Note: the PDK is modified. The flow below ran on ASAP7 with modified .lib files, in which the cells' delays, pin capacitances and power were randomly rescaled. The results are therefore not those of the original ASAP7. The other PDK files (.lef, .gds, wire RC) are unchanged.

[config.mk]
export PLATFORM = asap7
export DESIGN_NAME = mips_prefetch_unit_flat
export DESIGN_NICKNAME = d
export VERILOG_FILES = /design/src/rtl/mips_pkg.sv /design/src/rtl/mips_prefetch_unit_if.sv /design/src/rtl/mips_fetch_fifo.sv /design/src/rtl/mips_prefetch_unit.sv /design/src/flat_wrapper.sv
export SDC_FILE = /design/constraint.sdc
export NUM_CORES = 1
export LEC_CHECK = 0
export BC_NLDM_LIB_FILES = /design/modified/asap7sc7p5t_AO_RVT_FF_nldm_211120.lib /design/modified/asap7sc7p5t_INVBUF_RVT_FF_nldm_220122.lib /design/modified/asap7sc7p5t_OA_RVT_FF_nldm_211120.lib /design/modified/asap7sc7p5t_SIMPLE_RVT_FF_nldm_211120.lib /design/modified/asap7sc7p5t_SEQ_RVT_FF_nldm_220123.lib
export BUFFER_PORTS_ARGS = -buffer_cell BUFx2_ASAP7_75t_R
export CAP_MARGIN = 10
export CORE_UTILIZATION = 61
export CORNER = BC
export DETAILED_ROUTE_END_ITERATION = 7
export HOLD_SLACK_MARGIN = 12.0
export PLACE_DENSITY = 0.83
export SETUP_SLACK_MARGIN = 30.0
export SLEW_MARGIN = 0
export SYNTH_ARGS = -nofsm -noshare
export SYNTH_HDL_FRONTEND = slang
export SYNTH_SLANG_ARGS = --single-unit
[constraint.sdc]
# times in ps, capacitances in fF
create_clock -name clk1 -period 785 [get_ports clk1]
set_input_delay 39.25 -clock clk1 [delete_from_list [all_inputs] [get_ports clk1]]
set_output_delay 39.25 -clock clk1 [all_outputs]
set_load 3 [all_outputs]
[src/rtl/mips_pkg.sv]
// Shared definitions for the MIPS fetch path: opcodes and the
// prefetch state encoding.
package mips_pkg;

  localparam logic [5:0] OP_ADD   = 6'b000000;
  localparam logic [5:0] OP_SUB   = 6'b000001;
  localparam logic [5:0] OP_LW    = 6'b001000;
  localparam logic [5:0] OP_SW    = 6'b001001;
  localparam logic [5:0] OP_ADDI  = 6'b001010;
  localparam logic [5:0] OP_BNEQZ = 6'b001101;
  localparam logic [5:0] OP_BEQZ  = 6'b001110;
  localparam logic [5:0] OP_HLT   = 6'b111111;

  typedef enum logic {
    S_FETCH = 1'b0,
    S_HALT  = 1'b1
  } fetch_state_e;

  function automatic logic is_hlt(input logic [5:0] op);
    return op == OP_HLT;
  endfunction

endpackage

[src/rtl/mips_prefetch_unit_if.sv]
// Instruction-memory fetch channel: valid/ready requests,
// in-order responses without back-pressure.
interface mips_prefetch_unit_if #(
  parameter int AW = 10
) ();

  logic          imem_req_valid;
  logic [AW-1:0] imem_req_addr;
  logic          imem_req_ready;
  logic          imem_rsp_valid;
  logic [31:0]   imem_rsp_data;

  modport master (
    output imem_req_valid,
    output imem_req_addr,
    input  imem_req_ready,
    input  imem_rsp_valid,
    input  imem_rsp_data
  );

  modport slave (
    input  imem_req_valid,
    input  imem_req_addr,
    output imem_req_ready,
    output imem_rsp_valid,
    output imem_rsp_data
  );

endinterface

[src/rtl/mips_fetch_fifo.sv]
// Small synchronous FIFO with flush and occupancy count; used for
// fetched {ir, npc} pairs and for in-flight fetch addresses.
module mips_fetch_fifo #(
  parameter int W     = 64,
  parameter int DEPTH = 4,
  localparam int PW   = $clog2(DEPTH),
  localparam int CW   = PW + 1
) (
  input  logic          clk1,
  input  logic          rst,
  input  logic          i_flush,
  input  logic          i_push,
  input  logic [W-1:0]  i_wdata,
  input  logic          i_pop,
  output logic [W-1:0]  o_rdata,
  output logic [CW-1:0] o_count
);

  logic [W-1:0]  r_mem [DEPTH];
  logic [PW-1:0] r_wp;
  logic [PW-1:0] r_rp;
  logic [CW-1:0] r_cnt;
  logic          w_push;
  logic          w_pop;

  assign w_push = i_push && !i_flush && (r_cnt != CW'(DEPTH));
  assign w_pop  = i_pop && (r_cnt != '0);

  always_ff @(posedge clk1) begin
    if (rst || i_flush) begin
      r_wp  <= '0;
      r_rp  <= '0;
      r_cnt <= '0;
    end else begin
      if (w_push) r_wp <= r_wp + PW'(1);
      if (w_pop)  r_rp <= r_rp + PW'(1);
      r_cnt <= r_cnt + CW'(w_push) - CW'(w_pop);
    end
  end

  always_ff @(posedge clk1) begin
    if (w_push) r_mem[r_wp] <= i_wdata;
  end

  assign o_rdata = r_mem[r_rp];
  assign o_count = r_cnt;

endmodule

[src/rtl/mips_prefetch_unit.sv]
// Instruction prefetch ahead of IF/ID: credit-limited word fetches,
// redirect flush with stale-response dropping, and HLT stop.
module mips_prefetch_unit
  import mips_pkg::*;
#(
  parameter int DEPTH = 4,
  parameter int AW    = 10
) (
  input  logic                clk1,
  input  logic                rst,
  mips_prefetch_unit_if.master imem,
  input  logic                redirect_valid,
  input  logic [AW-1:0]       redirect_pc,
  output logic                id_valid,
  output logic [31:0]         id_ir,
  output logic [31:0]         id_npc,
  input  logic                id_ready,
  output logic                halted
);

  localparam int CW = $clog2(DEPTH) + 1;

  fetch_state_e  r_state;
  fetch_state_e  w_state_nxt;
  logic [AW-1:0] r_pc;
  logic [CW-1:0] r_drop;
  logic [CW-1:0] w_occ;
  logic [CW-1:0] w_outst;
  logic [CW-1:0] w_after;
  logic [CW:0]   w_used;
  logic [63:0]   w_head;
  logic [63:0]   w_entry;
  logic [AW-1:0] w_rsp_addr;
  logic          w_fetch;
  logic          w_req;
  logic          w_fire;
  logic          w_deq;
  logic          w_hlt;
  logic          w_redir;
  logic          w_enq;
  logic          w_flush;

  assign w_fetch = (r_state == S_FETCH);
  assign w_used  = {1'b0, w_occ} + {1'b0, w_outst};
  assign w_req   = w_fetch && !rst && !redirect_valid
                && (w_used < (CW+1)'(DEPTH));
  assign w_fire  = w_req && imem.imem_req_ready;

  assign imem.imem_req_valid = w_req;
  assign imem.imem_req_addr  = r_pc;

  assign id_valid = w_fetch && !rst && (w_occ != '0);
  assign id_ir    = id_valid ? w_head[63:32] : '0;
  assign id_npc   = id_valid ? w_head[31:0]  : '0;
  assign halted   = (r_state == S_HALT);

  assign w_deq   = id_valid && id_ready;
  assign w_hlt   = w_deq && is_hlt(w_head[63:58]);
  assign w_redir = w_fetch && redirect_valid && !w_hlt;
  assign w_flush = w_redir || w_hlt || !w_fetch;

  // A response arriving alongside a redirect is stale as well
  assign w_enq = imem.imem_rsp_valid && w_fetch
              && !redirect_valid && (r_drop == '0);
  assign w_after = w_outst - CW'(imem.imem_rsp_valid);

  assign w_entry = {imem.imem_rsp_data,
                    {{(32-AW){1'b0}}, w_rsp_addr} + 32'd1};

  mips_fetch_fifo #(
    .W     (AW),
    .DEPTH (DEPTH)
  ) u_addr_fifo (
    .clk1    (clk1),
    .rst     (rst),
    .i_flush (1'b0),
    .i_push  (w_fire),
    .i_wdata (r_pc),
    .i_pop   (imem.imem_rsp_valid),
    .o_rdata (w_rsp_addr),
    .o_count (w_outst)
  );

  mips_fetch_fifo #(
    .W     (64),
    .DEPTH (DEPTH)
  ) u_data_fifo (
    .clk1    (clk1),
    .rst     (rst),
    .i_flush (w_flush),
    .i_push  (w_enq),
    .i_wdata (w_entry),
    .i_pop   (w_deq),
    .o_rdata (w_head),
    .o_count (w_occ)
  );

  always_ff @(posedge clk1) begin
    if (rst) begin
      r_pc <= '0;
    end else if (w_redir) begin
      r_pc <= redirect_pc;
    end else if (w_fire) begin
      r_pc <= r_pc + AW'(1);
    end
  end

  always_ff @(posedge clk1) begin
    if (rst) begin
      r_drop <= '0;
    end else if (w_redir) begin
      r_drop <= w_after;
    end else if (imem.imem_rsp_valid && (r_drop != '0)) begin
      r_drop <= r_drop - CW'(1);
    end
  end

  always_ff @(posedge clk1) begin
    if (rst) r_state <= S_FETCH;
    else     r_state <= w_state_nxt;
  end

  always_comb begin
    w_state_nxt = r_state;
    unique case (r_state)
      S_FETCH: if (w_hlt) w_state_nxt = S_HALT;
      S_HALT:  w_state_nxt = S_HALT;
    endcase
  end

endmodule

[src/flat_wrapper.sv]
// flat-port wrapper written by rule: the top's interface ports become plain ports
module mips_prefetch_unit_flat import mips_pkg::*;
#(
  parameter int DEPTH = 4,
  parameter int AW    = 10
)
  (clk1, rst, redirect_valid, redirect_pc, id_valid, id_ir, id_npc, id_ready, halted, imem_imem_req_valid, imem_imem_req_addr, imem_imem_req_ready, imem_imem_rsp_valid, imem_imem_rsp_data);
  mips_prefetch_unit_if #(.AW(AW)) imem_i ();
  input  logic clk1;
  input  logic rst;
  input  logic redirect_valid;
  input  logic [AW-1:0] redirect_pc;
  output logic id_valid;
  output logic [31:0] id_ir;
  output logic [31:0] id_npc;
  input  logic id_ready;
  output logic halted;
  output wire logic [$bits(imem_i.imem_req_valid)-1:0] imem_imem_req_valid;
  output wire logic [$bits(imem_i.imem_req_addr)-1:0] imem_imem_req_addr;
  input wire logic [$bits(imem_i.imem_req_ready)-1:0] imem_imem_req_ready;
  input wire logic [$bits(imem_i.imem_rsp_valid)-1:0] imem_imem_rsp_valid;
  input wire logic [$bits(imem_i.imem_rsp_data)-1:0] imem_imem_rsp_data;
  assign imem_imem_req_valid = imem_i.imem_req_valid;
  assign imem_imem_req_addr = imem_i.imem_req_addr;
  assign imem_i.imem_req_ready = imem_imem_req_ready;
  assign imem_i.imem_rsp_valid = imem_imem_rsp_valid;
  assign imem_i.imem_rsp_data = imem_imem_rsp_data;
  mips_prefetch_unit #(.DEPTH(DEPTH), .AW(AW)) u_core (.clk1(clk1), .rst(rst), .imem(imem_i), .redirect_valid(redirect_valid), .redirect_pc(redirect_pc), .id_valid(id_valid), .id_ir(id_ir), .id_npc(id_npc), .id_ready(id_ready), .halted(halted));
endmodule
[asap7_excerpts/config.mk]
# Excerpt of asap7/config.mk
# The design's config.mk overrides what is set with ?=.
export DONT_USE_CELLS          = *x1p*_ASAP7* *xp*_ASAP7*
export DONT_USE_CELLS          += SDF* ICG*
export MIN_ROUTING_LAYER       ?= M2
export MIN_CLK_ROUTING_LAYER   ?= M4
export MAX_ROUTING_LAYER       ?= M7
[asap7_excerpts/tech.lef]
# Excerpt of asap7/lef/asap7_tech_1x_201209.lef
LAYER M2
  TYPE ROUTING ;
  DIRECTION HORIZONTAL ;
  WIDTH 0.018 ;
  PITCH 0.045 0.036 ;
END M2
LAYER M3
  TYPE ROUTING ;
  DIRECTION VERTICAL ;
  PITCH 0.036 ;
  WIDTH 0.018 ;
END M3
LAYER M4
  TYPE ROUTING ;
  DIRECTION HORIZONTAL ;
  PITCH 0.048 ;
  WIDTH 0.024 ;
END M4
LAYER M5
  TYPE ROUTING ;
  DIRECTION VERTICAL ;
  PITCH 0.048 ;
  WIDTH 0.024 ;
END M5
LAYER M6
  TYPE ROUTING ;
  DIRECTION HORIZONTAL ;
  PITCH 0.064 ;
  WIDTH 0.032 ;
END M6
LAYER M7
  TYPE ROUTING ;
  DIRECTION VERTICAL ;
  PITCH 0.064 ;
  WIDTH 0.032 ;
  TYPE ROUTING ;
  DIRECTION VERTICAL ;
END M7
# Excerpt of asap7/lef/asap7sc7p5t_28_R_1x_220121a.lef
SITE asap7sc7p5t
  CLASS CORE ;
  SIZE 0.054 BY 0.270 ;
END asap7sc7p5t
[asap7_excerpts/setRC.tcl]
# Excerpt of asap7/setRC.tcl
# kohm/um and fF/um, for estimates until the routed wires are extracted.
set_layer_rc -layer M2 -resistance 4.62311E-02 -capacitance 1.84542E-01
set_layer_rc -layer M3 -resistance 3.63251E-02 -capacitance 1.53955E-01
set_layer_rc -layer M4 -resistance 2.03083E-02 -capacitance 1.89434E-01
set_layer_rc -layer M5 -resistance 1.93005E-02 -capacitance 1.71593E-01
set_layer_rc -layer M6 -resistance 1.18619E-02 -capacitance 1.76146E-01
set_layer_rc -layer M7 -resistance 1.25311E-02 -capacitance 1.47030E-01
set_wire_rc -signal -resistance 3.23151E-02 -capacitance 1.73323E-01
set_wire_rc -clock -resistance 5.13971E-02 -capacitance 1.44549E-01
[asap7_excerpts/modified/cells.lib]
/* modified .lib (not the original values) */
/* Excerpt of the modified library that the flow read. Cells: for some kinds of gate, the type with
   the most total area after synthesis of the first run. It also covers part of the worst setup path
   after synthesis of the first run. Delay tables are given for some arcs of that path, cut to the
   rows and columns near its slews and loads. Where several tables fit an arc's edges, the slowest
   sets its delay; tables that set no delay on this path are left out. Further tables are examples,
   with their first few index points only. Units and nominal conditions, the same in each file, are
   given once. Other cells, attributes and tables are omitted. */
/* /design/modified/asap7sc7p5t_AO_RVT_FF_nldm_211120.lib (modified) */
library (asap7sc7p5t_AO_RVT_FF_nldm_211120) {
  delay_model : table_lookup;
  capacitive_load_unit (1,ff);
  leakage_power_unit : "1pW";
  time_unit : "1ps";
  voltage_unit : "1V";
  nom_voltage : 0.77;
  lu_table_template (delay_template_7x7_x1) {
    variable_1 : input_net_transition;
    variable_2 : total_output_net_capacitance;
  }
  cell (AO21x1_ASAP7_75t_R) {
    area : 0.08748;
    leakage_power () {
      value : 105.799;
    }
    pin (Y) {
      direction : output;
      function : "(A1 * A2) + (B)";
      max_capacitance : 46.08;
    }
    pin (A1) {
      direction : input;
      capacitance : 0.626208;
    }
    pin (A2) {
      direction : input;
      capacitance : 0.640515;
    }
    pin (B) {
      direction : input;
      capacitance : 0.640808;
    }
  }
  cell (AOI21x1_ASAP7_75t_R) {
    area : 0.11664;
    pin (Y) {
      direction : output;
      function : "(!A1 * !B) + (!A2 * !B)";
      max_capacitance : 23.04;
      timing () {
        related_pin : "A1";
        timing_sense : negative_unate;
        timing_type : combinational;
        cell_fall (delay_template_7x7_x1) {
          index_1 ("5, 10, 20, 40");
          index_2 ("0.72, 1.44, 2.88");
          values ( \
            "5.8361, 7.26826, 9.96681", \
            "7.15191, 8.60125, 11.3233", \
            "8.92371, 10.8598, 14.0809", \
            "11.1575, 13.7038, 17.963" \
          );
        }
      }
    }
    pin (A1) {
      direction : input;
      capacitance : 1.25219;
    }
    pin (A2) {
      direction : input;
      capacitance : 1.10067;
    }
    pin (B) {
      direction : input;
      capacitance : 1.25404;
    }
  }
}
/* /design/modified/asap7sc7p5t_INVBUF_RVT_FF_nldm_220122.lib (modified) */
library (asap7sc7p5t_INVBUF_RVT_FF_nldm_211120) {
  lu_table_template (delay_template_7x7_x1) {
    variable_1 : input_net_transition;
    variable_2 : total_output_net_capacitance;
  }
  cell (BUFx2_ASAP7_75t_R) {
    area : 0.0729;
    leakage_power () {
      value : 169.608;
    }
    pin (Y) {
      direction : output;
      function : "A";
      max_capacitance : 92.16;
      timing () {
        related_pin : "A";
        timing_sense : positive_unate;
        timing_type : combinational;
        cell_rise (delay_template_7x7_x1) {
          index_1 ("40, 80, 160");
          index_2 ("5.76, 11.52");
          values ( \
            "24.0158, 30.9075", \
            "28.4277, 35.2684", \
            "34.1503, 40.9857" \
          );
        }
      }
    }
    pin (A) {
      direction : input;
      capacitance : 0.709762;
    }
  }
  cell (INVx1_ASAP7_75t_R) {
    area : 0.04374;
    leakage_power () {
      value : 79.2574;
    }
    pin (Y) {
      direction : output;
      function : "!A";
      max_capacitance : 46.08;
      timing () {
        related_pin : "A";
        timing_sense : negative_unate;
        timing_type : combinational;
        cell_fall (delay_template_7x7_x1) {
          index_1 ("20, 40");
          index_2 ("2.88, 5.76, 11.52");
          values ( \
            "15.7948, 23.3741, 37.8789", \
            "20.5637, 29.9749, 44.9976" \
          );
        }
      }
    }
    pin (A) {
      direction : input;
      capacitance : 0.608507;
    }
  }
}
/* /design/modified/asap7sc7p5t_OA_RVT_FF_nldm_211120.lib (modified) */
library (asap7sc7p5t_OA_RVT_FF_nldm_211120) {
  lu_table_template (delay_template_7x7_x1) {
    variable_1 : input_net_transition;
    variable_2 : total_output_net_capacitance;
  }
  power_lut_template (power_template_7x7_x1) {
    variable_1 : input_transition_time;
    variable_2 : total_output_net_capacitance;
  }
  cell (OA211x2_ASAP7_75t_R) {
    area : 0.11664;
    pin (Y) {
      direction : output;
      function : "(A1 * B * C) + (A2 * B * C)";
      max_capacitance : 92.16;
      timing () {
        related_pin : "C";
        timing_sense : positive_unate;
        timing_type : combinational;
        when : "(A1 * A2 * B)";
        cell_fall (delay_template_7x7_x1) {
          index_1 ("20, 40, 80");
          index_2 ("1.44, 2.88, 5.76");
          values ( \
            "39.9391, 43.5924, 49.3575", \
            "48.8075, 52.4632, 58.2119", \
            "63.8812, 67.7709, 73.7648" \
          );
        }
      }
    }
    pin (A1) {
      direction : input;
      capacitance : 0.535754;
    }
    pin (A2) {
      direction : input;
      capacitance : 0.564715;
    }
    pin (B) {
      direction : input;
      capacitance : 0.432647;
    }
    pin (C) {
      direction : input;
      capacitance : 0.442788;
    }
  }
  cell (OA21x2_ASAP7_75t_R) {
    area : 0.10206;
    leakage_power () {
      value : 201.268;
    }
    pin (Y) {
      direction : output;
      function : "(A1 * B) + (A2 * B)";
      max_capacitance : 92.16;
      internal_power () {
        related_pin : "B";
        when : "(!A1 * A2)";
        rise_power (power_template_7x7_x1) {
          index_1 ("5, 10");
          index_2 ("1.44, 2.88, 5.76");
          values ( \
            "0.192357, 0.201259, 0.211179", \
            "0.18713, 0.195441, 0.205888" \
          );
        }
      }
    }
    pin (A1) {
      direction : input;
      capacitance : 0.612173;
    }
    pin (A2) {
      direction : input;
      capacitance : 0.642005;
    }
    pin (B) {
      direction : input;
      capacitance : 0.629958;
    }
  }
}
/* /design/modified/asap7sc7p5t_SIMPLE_RVT_FF_nldm_211120.lib (modified) */
library (asap7sc7p5t_SIMPLE_RVT_FF_nldm_250407) {
  lu_table_template (delay_template_7x7) {
    variable_1 : input_net_transition;
    variable_2 : total_output_net_capacitance;
  }
  power_lut_template (power_template_7x7) {
    variable_1 : input_transition_time;
    variable_2 : total_output_net_capacitance;
  }
  cell (AND2x2_ASAP7_75t_R) {
    area : 0.08748;
    pin (Y) {
      direction : output;
      function : "(A * B)";
      max_capacitance : 92.16;
      timing () {
        related_pin : "A";
        timing_sense : positive_unate;
        timing_type : combinational;
        cell_rise (delay_template_7x7) {
          index_1 ("20, 40");
          index_2 ("2.88, 5.76, 11.52");
          values ( \
            "15.1283, 18.4246, 24.4522", \
            "17.075, 20.4298, 26.5272" \
          );
        }
      }
    }
    pin (A) {
      direction : input;
      capacitance : 0.51463;
    }
    pin (B) {
      direction : input;
      capacitance : 0.52508;
    }
  }
  cell (AND3x1_ASAP7_75t_R) {
    area : 0.08748;
    cell_leakage_power : 154.758;
    leakage_power () {
      value : 154.758;
    }
    pin (Y) {
      direction : output;
      function : "(A * B * C)";
      max_capacitance : 46.08;
    }
    pin (A) {
      direction : input;
      capacitance : 0.594523;
    }
    pin (B) {
      direction : input;
      capacitance : 0.557327;
    }
    pin (C) {
      direction : input;
      capacitance : 0.587329;
    }
  }
  cell (FAx1_ASAP7_75t_R) {
    area : 0.20412;
    cell_leakage_power : 238.505;
    leakage_power () {
      value : 238.505;
    }
    pin (CON) {
      direction : output;
      function : "(!A * !B) + (!A * !CI) + (!B * !CI)";
      max_capacitance : 46.08;
      timing () {
        related_pin : "CI";
        timing_sense : negative_unate;
        timing_type : combinational;
        when : "(!A * B)";
        cell_rise (delay_template_7x7) {
          index_1 ("5, 10, 20");
          index_2 ("0.72, 1.44");
          values ( \
            "9.97135, 12.8442", \
            "11.0261, 13.9176", \
            "13.3066, 16.1851" \
          );
        }
      }
    }
    pin (SN) {
      direction : output;
      function : "(A * B * !CI) + (A * !B * CI) + (!A * B * CI) + (!A * !B * !CI)";
      max_capacitance : 46.08;
    }
    pin (A) {
      direction : input;
      capacitance : 1.94112;
    }
    pin (B) {
      direction : input;
      capacitance : 2.12988;
    }
    pin (CI) {
      direction : input;
      capacitance : 1.56873;
    }
  }
  cell (NAND2x1_ASAP7_75t_R) {
    area : 0.08748;
    cell_leakage_power : 122.678;
    leakage_power () {
      value : 122.678;
    }
    pin (Y) {
      direction : output;
      function : "(!A) + (!B)";
      max_capacitance : 46.08;
      internal_power () {
        related_pin : "B";
        rise_power (power_template_7x7) {
          index_1 ("5, 10, 20");
          index_2 ("0.72, 1.44, 2.88");
          values ( \
            "0.163165, 0.178392, 0.192325", \
            "0.148816, 0.162027, 0.177394", \
            "0.143743, 0.151647, 0.16225" \
          );
        }
      }
    }
    pin (A) {
      direction : input;
      capacitance : 1.25162;
    }
    pin (B) {
      direction : input;
      capacitance : 1.25344;
    }
  }
  cell (NAND3x1_ASAP7_75t_R) {
    area : 0.16038;
    pin (Y) {
      direction : output;
      function : "(!A) + (!B) + (!C)";
      max_capacitance : 46.08;
      timing () {
        related_pin : "C";
        timing_sense : negative_unate;
        timing_type : combinational;
        cell_rise (delay_template_7x7) {
          index_1 ("10, 20");
          index_2 ("5.76, 11.52, 23.04");
          values ( \
            "20.5464, 32.5065, 56.2679", \
            "23.234, 35.209, 58.9944" \
          );
        }
      }
    }
    pin (A) {
      direction : input;
      capacitance : 1.64799;
    }
    pin (B) {
      direction : input;
      capacitance : 1.60307;
    }
    pin (C) {
      direction : input;
      capacitance : 1.54676;
    }
  }
  cell (NOR2x1_ASAP7_75t_R) {
    area : 0.08748;
    cell_leakage_power : 54.5888;
    leakage_power () {
      value : 54.5888;
    }
    pin (Y) {
      direction : output;
      function : "(!A * !B)";
      max_capacitance : 46.08;
      timing () {
        related_pin : "A";
        timing_sense : negative_unate;
        timing_type : combinational;
        cell_rise (delay_template_7x7) {
          index_1 ("5, 10, 20");
          index_2 ("0.72, 1.44, 2.88");
          values ( \
            "7.13901, 9.12662, 13.0141", \
            "8.42133, 10.4724, 14.3794", \
            "10.0734, 12.5188, 16.8601" \
          );
        }
      }
    }
    pin (A) {
      direction : input;
      capacitance : 1.45985;
    }
    pin (B) {
      direction : input;
      capacitance : 1.47961;
    }
  }
  cell (OR3x1_ASAP7_75t_R) {
    area : 0.08748;
    cell_leakage_power : 128.868;
    leakage_power () {
      value : 128.868;
    }
    pin (Y) {
      direction : output;
      function : "(A) + (B) + (C)";
      max_capacitance : 46.08;
      timing () {
        related_pin : "A";
        timing_sense : positive_unate;
        timing_type : combinational;
        cell_rise (delay_template_7x7) {
          index_1 ("5, 10, 20");
          index_2 ("0.72, 1.44");
          values ( \
            "9.3864, 11.3421", \
            "10.7087, 12.6669", \
            "12.5148, 14.5012" \
          );
        }
      }
    }
    pin (A) {
      direction : input;
      capacitance : 0.679843;
    }
    pin (B) {
      direction : input;
      capacitance : 0.637714;
    }
    pin (C) {
      direction : input;
      capacitance : 0.672119;
    }
  }
  cell (TIELOx1_ASAP7_75t_R) {
    area : 0.04374;
    cell_leakage_power : 1.84583;
    leakage_power () {
      value : 1.84583;
    }
    pin (L) {
      direction : output;
      function : "0";
    }
  }
  cell (XNOR2x2_ASAP7_75t_R) {
    area : 0.16038;
    cell_leakage_power : 376.651;
    leakage_power () {
      value : 376.651;
    }
    pin (Y) {
      direction : output;
      function : "(A * B) + (!A * !B)";
      max_capacitance : 92.16;
      timing () {
        related_pin : "B";
        timing_sense : non_unate;
        timing_type : combinational;
        cell_rise (delay_template_7x7) {
          index_1 ("5, 10");
          index_2 ("1.44, 2.88");
          values ( \
            "14.6019, 16.2385", \
            "15.6586, 17.2902" \
          );
        }
      }
    }
    pin (A) {
      direction : input;
      capacitance : 1.27704;
    }
    pin (B) {
      direction : input;
      capacitance : 1.19692;
    }
  }
}
/* /design/modified/asap7sc7p5t_SEQ_RVT_FF_nldm_220123.lib (modified) */
library (asap7sc7p5t_SEQ_RVT_FF_nldm_220123) {
  lu_table_template (delay_template_7x7) {
    variable_1 : input_net_transition;
    variable_2 : total_output_net_capacitance;
  }
  power_lut_template (passive_power_template_7x1) {
    variable_1 : input_transition_time;
  }
  cell (DFFHQNx1_ASAP7_75t_R) {
    area : 0.2916;
    leakage_power () {
      value : 387.294;
    }
    pin (QN) {
      direction : output;
      function : "IQN";
      max_capacitance : 46.08;
      timing () {
        related_pin : "CLK";
        timing_sense : non_unate;
        timing_type : rising_edge;
        cell_rise (delay_template_7x7) {
          index_1 ("5, 10");
          index_2 ("2.88, 5.76");
          values ( \
            "34.877, 42.3526", \
            "36.1392, 43.6316" \
          );
        }
      }
    }
    pin (CLK) {
      direction : input;
      capacitance : 0.50113;
      internal_power () {
        when : "(!D * !QN)";
        fall_power (passive_power_template_7x1) {
          index_1 ("5, 10, 20");
          values ( \
            "0.868626, 0.861615, 0.855374" \
          );
        }
      }
    }
    pin (D) {
      direction : input;
      capacitance : 0.596496;
    }
    ff (IQN,IQNN) {
      clocked_on : "CLK";
      next_state : "!D";
    }
  }
}
(results with the modified .lib)
# Cells and area after synthesis of the first run, for the excerpt's cell types
# synth_cell_usage
cell_type	count	total_area_um2
DFFHQNx1	244	71.150
OA21x2	271	27.658
NAND2x1	152	13.297
OA211x2	103	12.014
BUFx2	114	8.311
INVx1	140	6.124
AO21x1	48	4.199
OR3x1	45	3.937
AOI21x1	25	2.916
XNOR2x2	17	2.726
AND3x1	26	2.274
AND2x2	21	1.837
NOR2x1	12	1.050
NAND3x1	4	0.642
FAx1	2	0.408
TIELOx1	1	0.044
types not in the excerpt (25)	166	20.893
all cells	1391	179.480

# Cell delays on the worst setup path before layout of the first run
# Ideal clock, no wire load.
# synth_launch
kind	register to register
launch_clock_arrival_ps	0.0
# synth_path_arcs
cell_type	arc	edge_in_out	input_slew_ps	load_fF	arc_delay_ps
DFFHQNx1	CLK to QN	rise to rise	0.0	5.00	39.1
INVx1	A to Y	rise to fall	30.9	4.35	22.8
OA211x2	C to Y	fall to fall	30.0	1.21	43.8
OA222x2	C1 to Y	fall to fall	13.5	2.07	33.1
NAND3x1	C to Y	fall to rise	14.4	8.01	26.4
BUFx2	A to Y	rise to rise	45.2	6.85	25.9
AND2x2	A to Y	rise to rise	21.1	3.36	15.8
AOI21x1	A1 to Y	rise to fall	10.8	1.57	9.0
FAx1	CI to CON	fall to rise	13.6	1.20	13.8
XNOR2x2	B to Y	rise to fall	24.0	1.08	19.8
XNOR2x2	B to Y	fall to rise	5.8	0.59	13.8
AND3x1	C to Y	rise to rise	4.8	0.60	12.7
# synth_capture
arrival_time_ps	276.0
required_ps	772.7
slack_ps	496.7

(results with the modified .lib)
==> results of run 1 <==
==> area by class of cell <==
class                   count  area, um2  area share [%]
clock buffers              41      6.197           3.173
clock inverters             3     0.4082          0.2091
inverters                 141      6.197           3.173
multi-input cells         868      91.07           46.64
flip-flops and latches    244      71.18           36.45
well taps                 126      3.674           1.882
tie cells                  21     0.9185          0.4704
repair buffers            206      15.63           8.004
==> timing repair <==
item | in CTS | in global routing
hold endpoints to repair | 149 | 0
setup buffers | 0 | 0
hold buffers | 93 | 0
==> registers in the layout (all words and copies together), names as in the netlist, 3 cells and up, named ones only <==
register,flops
u_core.u_data_fifo.r_mem,172
u_core.u_addr_fifo.r_mem,40
u_core.r_drop,3
u_core.imem.imem_req_addr,10
u_core.u_data_fifo.o_count,3
u_core.u_addr_fifo.o_count,3
==> through the flow <==
step	cells	setup WS [ps]	hold slack (ps)	total power [mW]	utilization, %
6_report	1650	277.7	15.66	1.761	67.06
3_5_place_dp	1513	289.5	29.98	1.427	62.47
4_1_cts	1650	302.2	13.92	1.762	67.06
3_3_place_gp	1511	293.3	29.79	1.419	62.25
2_1_floorplan	1411	496.7	29.01	1.375	-
5_1_grt	1650	266.8	13.22	1.805	67.06
==> kinds of logic (layout without fill, tap and decap cells) <==
| kind of cell | count (synthesis) | after routing | share of synthesized area [%] |
|---|---|---|---|
| AO/OA/AOI/OAI | 549 | 549 | 33.54 |
| XOR/XNOR | 23 | 23 | 2.055 |
| adder cells (fa/ha/maj) | 3 | 3 | 0.3006 |
| buffers and inverters | 278 | 391 | 9.659 |
| flip-flops | 244 | 244 | 39.64 |
| other | 1 | 21 | 0.02437 |
| AND/OR/NAND/NOR | 293 | 293 | 14.78 |
==> worst max path at each step <==
stage,depth (start not counted),end
2_1_floorplan,11,u_core.u_data_fifo.o_count[2]
3_3_place_gp,7,u_core.u_data_fifo.r_mem[3][28]
3_5_place_dp,7,u_core.u_data_fifo.r_mem[3][29]
4_1_cts,8,u_core.u_data_fifo.r_mem[3][20]
5_1_grt,8,u_core.u_data_fifo.r_mem[3][14]
6_report,8,u_core.u_data_fifo.r_mem[3][28]
==> power breakdown <==
group | internal, mW | switching (mW)
Clock | 0.173 | 0.168
Sequential | 0.792 | 0.103
Combinational | 0.291 | 0.234
==> layer usage <==
metal | vias to the layer above | track usage (%) | wire length (um)
M1 | 4924 | - | -
M2 | 6925 | 25.80 | 1270
M3 | 774 | 23.98 | 1729
M4 | 101 | 2.507 | 372
M5 | 2 | 1.994 | 83
M6 | 0 | 0 | 0
M7 | - | 0 | 0
==> worst max-delay path: stages, from the launching register on <==
cell and delay [ps]:
DFFHQNx1 29, BUFx3 28, INVx1 64, BUFx3 34
OA211x2 31, OA222x2 37, AND3x4 48, NOR2x2 111
OA21x2 53
==> cell usage in the layout, fill, tap and decap left out, types with 10 or more instances in the layout <==
| cell | Yosys | routed |
|---|---|---|
| TIELOx1 | 1 | 21 |
| BUFx2 | 114 | 196 |
| OAI21x1 | 78 | 78 |
| NOR2x1 | 12 | 12 |
| XNOR2x2 | 17 | 17 |
| DFFHQNx1 | 244 | 243 |
| INVx1 | 140 | 142 |
| BUFx8 | 0 | 22 |
| AND3x1 | 26 | 25 |
| OA211x2 | 103 | 103 |
| AO21x1 | 48 | 48 |
| OR3x1 | 45 | 45 |
| OA21x2 | 271 | 271 |
| AOI21x1 | 25 | 25 |
| AND4x1 | 11 | 11 |
| NAND2x1 | 152 | 152 |
| BUFx5 | 0 | 10 |
| AND2x2 | 21 | 21 |
==> metrics.md, run 1 <==
| Metric | Value |
|---|---|
| Outcome | finished clean |
| CTS sink cnt | 244 |
| Reg2Reg Depth | 8 |
| Cell Area, Placed | 181.9 um2 |
| Syn. warnings | 1 |
| Vias/cell | ~7.7 |
| CP Launch Type | flip-flop |
| CTS max path bufs | 3 |
| Synth-to-Final Area Change | 8.798% |
| Hold path cells | 4 |
| Max Cap Viol | 0 |
| Root buffer cell | BUFx4 |
| Post-route cell area | 195.3 um2 |
| Initial drt markers | between 200 and 250 |
| Seq cells post-synth | 244 |
| Area contributors post-synth | DFFHQNx1, OA21x2, NAND2x1, OA211x2, OAI21x1 |
| Final Cycle Share | 64.63% |
| Actual slew at the worst max-slew pin | roughly 240 ps |
| Yosys top cell area share | 39.64% |
| DR vias | 12730 |
| CP arrival | 569 ps |
| Worst-Skew Late Latency | roughly 66 ps |
| Area of the mapped netlist | about 180 um2 |
| Worst EP required | between 800 and 900 ps |
| Crit-path max FO | 107 |
| DRC Markers | 0 |
| R2R Setup Slk | 278 ps |
| Layout cell share with drive strength beyond 1 | 45.41% |
| Total Die Area | 366.8 um2 |
| Final Critical Period | a little over 500 ps |
| Nets | 1556 |
| WL final | about 3500 um |
| Initial Utilization | 61.64% |
| Main synth FF type | DFFHQNx1 |
| DRT antenna net count | 0 |
| Number of global-route vias before repair | ~12000 |
| Core area | 291.2 um2 |
| Worst Hold Path EP | u_core.u_data_fifo.r_mem[3][14] |
| Global-route wire length before repair | about 5500 um |
| Routability cong. | 0.5501 |
| TritonCTS clock tree | done |
| Total iterations of the first detailed-routing run | 4 |
| Final setup fails | 0 |
| Largest net degree at the start of global routing | 108 |
| Cell with the most instances after synthesis | OA21x2 |
| HP Start | imem_imem_rsp_data[3] |
| H-tree depth | 1 |
| Ant. Diodes | 0 |
| CTS buffer count | 24 |
| Yosys top cell by area | DFFHQNx1 |
| P per Cell Area | 9021 mW/mm2 |
| Hold Fails Final Rpt | 0 |
| GRT Util Overall | 11.21% |
| Async S/R FF share, synth | 0% |
| Commonest cells in the netlist | OA21x2, DFFHQNx1, NAND2x1 |
| HPWL after detailed placement | between 2000 and 2500 um |
| Fillers | 1414 |
| # resized after CTS | 0 |
| Total grt overflow | 0 |
| Max VDD drop | 2832 uV |
| Lkg Pwr | between 200 and 300 nW |
| Max Transition Viols Final | 0 |
| Worst reg2reg endpoint | u_core.u_data_fifo.r_mem[3][28] |
| Slew headroom | between 20% and 30% |
| Port Buffers | approximately 100 |
| Skew final | 5.558 ps |
| Synthesized area per cell | around 0.13 um2 |
| Clock transition at path regs | 13 ps |
| Seq/Total Area, Yosys | 39.64% |
| Synth cell types | 41 |
| Critical Path Sink Type | flip-flop |
| Total negative slack | 0 ps |
| Syn Inst Count | 1391 |
| Fmax | 1.971 GHz |
| Wirelength per Cell | 2.093 um |
| Hold Crit Class | in2reg |
| Io pins | 125 |
| Die X | 19.15 um |
| RSZ-0062 raised after global routing | false |
| Die Ht | 19.15 um |
| Crit Path Category | reg2reg |
| Site Rows | 63 |
No activity file was read; power rests on OpenSTA's default activity.
==> run 2, diff against run 1 <==
--- a/config.mk
+++ b/config.mk
@@ -8,11 +8,11 @@
 export BC_NLDM_LIB_FILES = /design/modified/asap7sc7p5t_AO_RVT_FF_nldm_211120.lib /design/modified/asap7sc7p5t_INVBUF_RVT_FF_nldm_220122.lib /design/modified/asap7sc7p5t_OA_RVT_FF_nldm_211120.lib /design/modified/asap7sc7p5t_SIMPLE_RVT_FF_nldm_211120.lib /design/modified/asap7sc7p5t_SEQ_RVT_FF_nldm_220123.lib
 export BUFFER_PORTS_ARGS = -buffer_cell BUFx2_ASAP7_75t_R
 export CAP_MARGIN = 10
-export CORE_UTILIZATION = 61
+export CORE_UTILIZATION = 60
 export CORNER = BC
 export DETAILED_ROUTE_END_ITERATION = 7
 export HOLD_SLACK_MARGIN = 12.0
-export PLACE_DENSITY = 0.83
+export PLACE_DENSITY = 0.82
 export SETUP_SLACK_MARGIN = 30.0
 export SLEW_MARGIN = 0
 export SYNTH_ARGS = -nofsm -noshare
==> constraint.sdc (replaced) <==
# times in ps, capacitances in fF
create_clock -name clk1 -period 470 [get_ports clk1]
set_input_delay 23.5 -clock clk1 [delete_from_list [all_inputs] [get_ports clk1]]
set_output_delay 23.5 -clock clk1 [all_outputs]
set_load 3 [all_outputs]
(results with the modified .lib)
==> run 2 against run 1 <==
Against the previous run:
- first-iteration DRC count increased by 32%
- clock power increased by 60%
- worst setup slack got worse by 250 ps
- critical path type is now reg2out
- critical endpoint is now id_npc[4]
- largest power group unchanged
==> metrics.md, run 2 (synthesis results as in run 1) <==
| Metric | Value |
|---|---|
| Worst reg2reg endpoint | u_core.u_data_fifo.r_mem[1][19] (was u_core.u_data_fifo.r_mem[3][28]) |
| Actual slew at the worst max-slew pin | 312.2 ps (was 237.8 ps) |
| Final Cycle Share | 93.48% |
| Skew final | 4.853 ps (was 5.558 ps) |
| Hold Crit Class | in2reg (unchanged) |
| Initial Utilization | 61.25% (was 61.64%) |
| TritonCTS clock tree | done (unchanged) |
| Number of global-route vias before repair | 12040 (was 11570) |
| Multi-input gate area | 91.07 um2 (unchanged) |
| RSZ-0062 raised after global routing | false (unchanged) |
| Switching power | 0.8478 mW (was 0.5054 mW) |
| Max Cap Viol | 0 (unchanged) |
| CTS buffer count | 24 (unchanged) |
| Final Critical Period | 439.3 ps |
| CP arrival | 416 ps (was 569 ps) |
| HPWL after detailed placement | 2125 um (was 2129 um) |
| Max Transition Viols Final | 0 (unchanged) |
| Postcts setup bufs | 0 (unchanged) |
| Fmax | roughly 2.3 GHz |
| Placed insts | 1518 (was 1513) |
| Routability cong. | 0.5539 (was 0.5501) |
| Sw frac | 28.64% (was 28.69%) |
| Slew headroom | 2.433% (was 25.70%) |
| WL final | 3606 um (was 3454 um) |
| CTS sink cnt | 244 (unchanged) |
| Port Buffers | 103 (unchanged) |
| Largest net degree at the start of global routing | 129 (was 108) |
| Lkg Pwr | 278.7 nW (was 268.8 nW) |
| HP Start | imem_imem_rsp_data[10] (was imem_imem_rsp_data[3]) |
| Max reg flops | 172 (unchanged) |
| Total Die Area | 372.3 um2 (was 366.8 um2) |
| Wirelength per Cell | 2.045 um (was 2.093 um) |
| Core area | 293.0 um2 (was 291.2 um2) |
| Reg2Reg Depth | 9 (was 8) |
| Int Power | 2.112 mW (was 1.256 mW) |
| Combinational share of power | 31.0% (was 29.8%) |
| Worst Hold Path EP | u_core.u_data_fifo.r_mem[0][21] (was u_core.u_data_fifo.r_mem[3][14]) |
| DRT antenna net count | 0 (unchanged) |
| Fillers | 1358 (was 1414) |
| Layout cell share with drive strength beyond 1 | 49.18% (was 45.41%) |
| Ant. Diodes | 0 (unchanged) |
| Crit-path max FO | 128 (was 107) |
| GRT Util Overall | 11.61% (was 11.21%) |
| Commonest non-fill, non-tap cell in the layout | BUFx2 (was OA21x2) |
| Nets | 1670 (was 1556) |
| Outcome | finished clean (unchanged) |
| Worst EP required | 447 ps (was 847 ps) |
| Root buffer cell | BUFx4 (unchanged) |
| H-tree depth | 1 (unchanged) |
| Site Rows | 63 (unchanged) |
| Global-route wire length before repair | 5763 um (was 5525 um) |
| # resized after CTS | 0 (unchanged) |
| Non-filler instance count after layout | 1763 (was 1650) |
| Register Area | 71.18 um2 (unchanged) |
| Commonest cells after routing, fill and taps aside | BUFx2, OA21x2, DFFHQNx1 (was OA21x2, DFFHQNx1, BUFx2) |
| Vias/cell | 7.446 (was 7.713) |
| Largest Register | u_core.u_data_fifo.r_mem (unchanged) |
| CTS max path bufs | 3 (unchanged) |
| Clock share of power | 18.4% (was 19.4%) |
| Hold path cells | 5 (was 4) |
| Initial drt markers | 311 (was 235) |
| Worst-Skew Late Latency | 65 ps (was 66 ps) |
| Final setup fails | 0 (unchanged) |
| Critical Path Sink Type | primary output (was flip-flop) |
| Total negative slack | 0 ps (unchanged) |
| Io pins | 125 (unchanged) |
| DR vias | 13130 (was 12730) |
| Hold Fails Final Rpt | 0 (unchanged) |
| P per Cell Area | 14590 mW/mm2 (was 9021 mW/mm2) |
| Synth-to-Final Area Change | 13.05% (was 8.798%) |
| R2R Setup Slk | 65 ps (was 278 ps) |
| Total grt overflow | 0 (unchanged) |
| Total iterations of the first detailed-routing run | 4 (unchanged) |
| Die X | 19.30 um (was 19.15 um) |
| Reg power frac | 50.6% (was 50.8%) |
| DRC Markers | 0 (unchanged) |
| Max VDD drop | 4632 uV (was 2832 uV) |
| Clock transition at path regs | 12 ps (was 13 ps) |
| Die Ht | 19.30 um (was 19.15 um) |
| Crit Path Category | reg2out (was reg2reg) |
| CP Launch Type | flip-flop (unchanged) |
[run 2: how the worst max path moves through the flow]
stage	endpoint	slack [ps]
3_3_place_gp	u_core.u_data_fifo.r_mem[1][15]	93
5_1_grt	id_npc[4]	37
4_1_cts	u_core.u_data_fifo.r_mem[1][19]	78
6_report	id_npc[4]	31
2_1_floorplan	u_core.u_data_fifo.o_count[2]	182
3_5_place_dp	u_core.u_data_fifo.r_mem[1][16]	89
[run 2: worst max-delay path, cell delays in order (launching register included)]
cell      delay [ps]
DFFHQNx3          70
BUFx6f            41
OA211x2           84
OA21x2            27
BUFx2             16
[run 2: layout make-up]
class / instances / area share, %
Multi-Input combinational cell: 868 / 44.88
Inverter: 141 / 3.054
Tap cell: 126 / 1.811
Sequential cell: 244 / 35.08
Tie cell: 21 / 0.4527
Clock buffer: 39 / 2.882
Clock inverter: 4 / 0.1150
Timing Repair Buffer: 320 / 11.72
[run 2: through the flow]
step                      hold WS [ps]  power, mW  util, %  cell area (um2)  setup WS (ps)
after floorplan                  23.05      2.296        -            180.4          181.7
after global placement           29.91      2.367    62.14            182.1          93.15
after detailed placement         30.01      2.380    62.14            182.1          88.98
after CTS                        12.02      2.957    69.12            202.5          77.97
after global routing             12.43      3.039    69.24            202.9          36.93
final                            13.67      2.960    69.24            202.9          30.66
[run 2: timing repair]
| action | in CTS | in global routing |
|---|---|---|
| endpoints found under the hold margin | 160 | 7 |
| hold buffers | 197 | 5 |
| setup endpoints to repair | 0 | 0 |
[run 2: power groups by stage]
stage	clock network [mW]	logic, mW	registers (mW)
2_1_floorplan	0	0.791	1.51
3_3_place_gp	0	0.840	1.53
3_5_place_dp	0	0.850	1.53
4_1_cts	0.547	0.911	1.50
5_1_grt	0.571	0.958	1.51
6_report	0.545	0.916	1.50
[run 2: per-layer routing]
metal | vias up | wire length, um | track usage, %
M5 | 0 | 92 | 2.125
M7 | - | 0 | 0
M2 | 7087 | 1299 | 26.78
M1 | 5150 | - | -
M6 | 0 | 0 | 0
M4 | 109 | 387 | 2.362
M3 | 782 | 1827 | 24.92
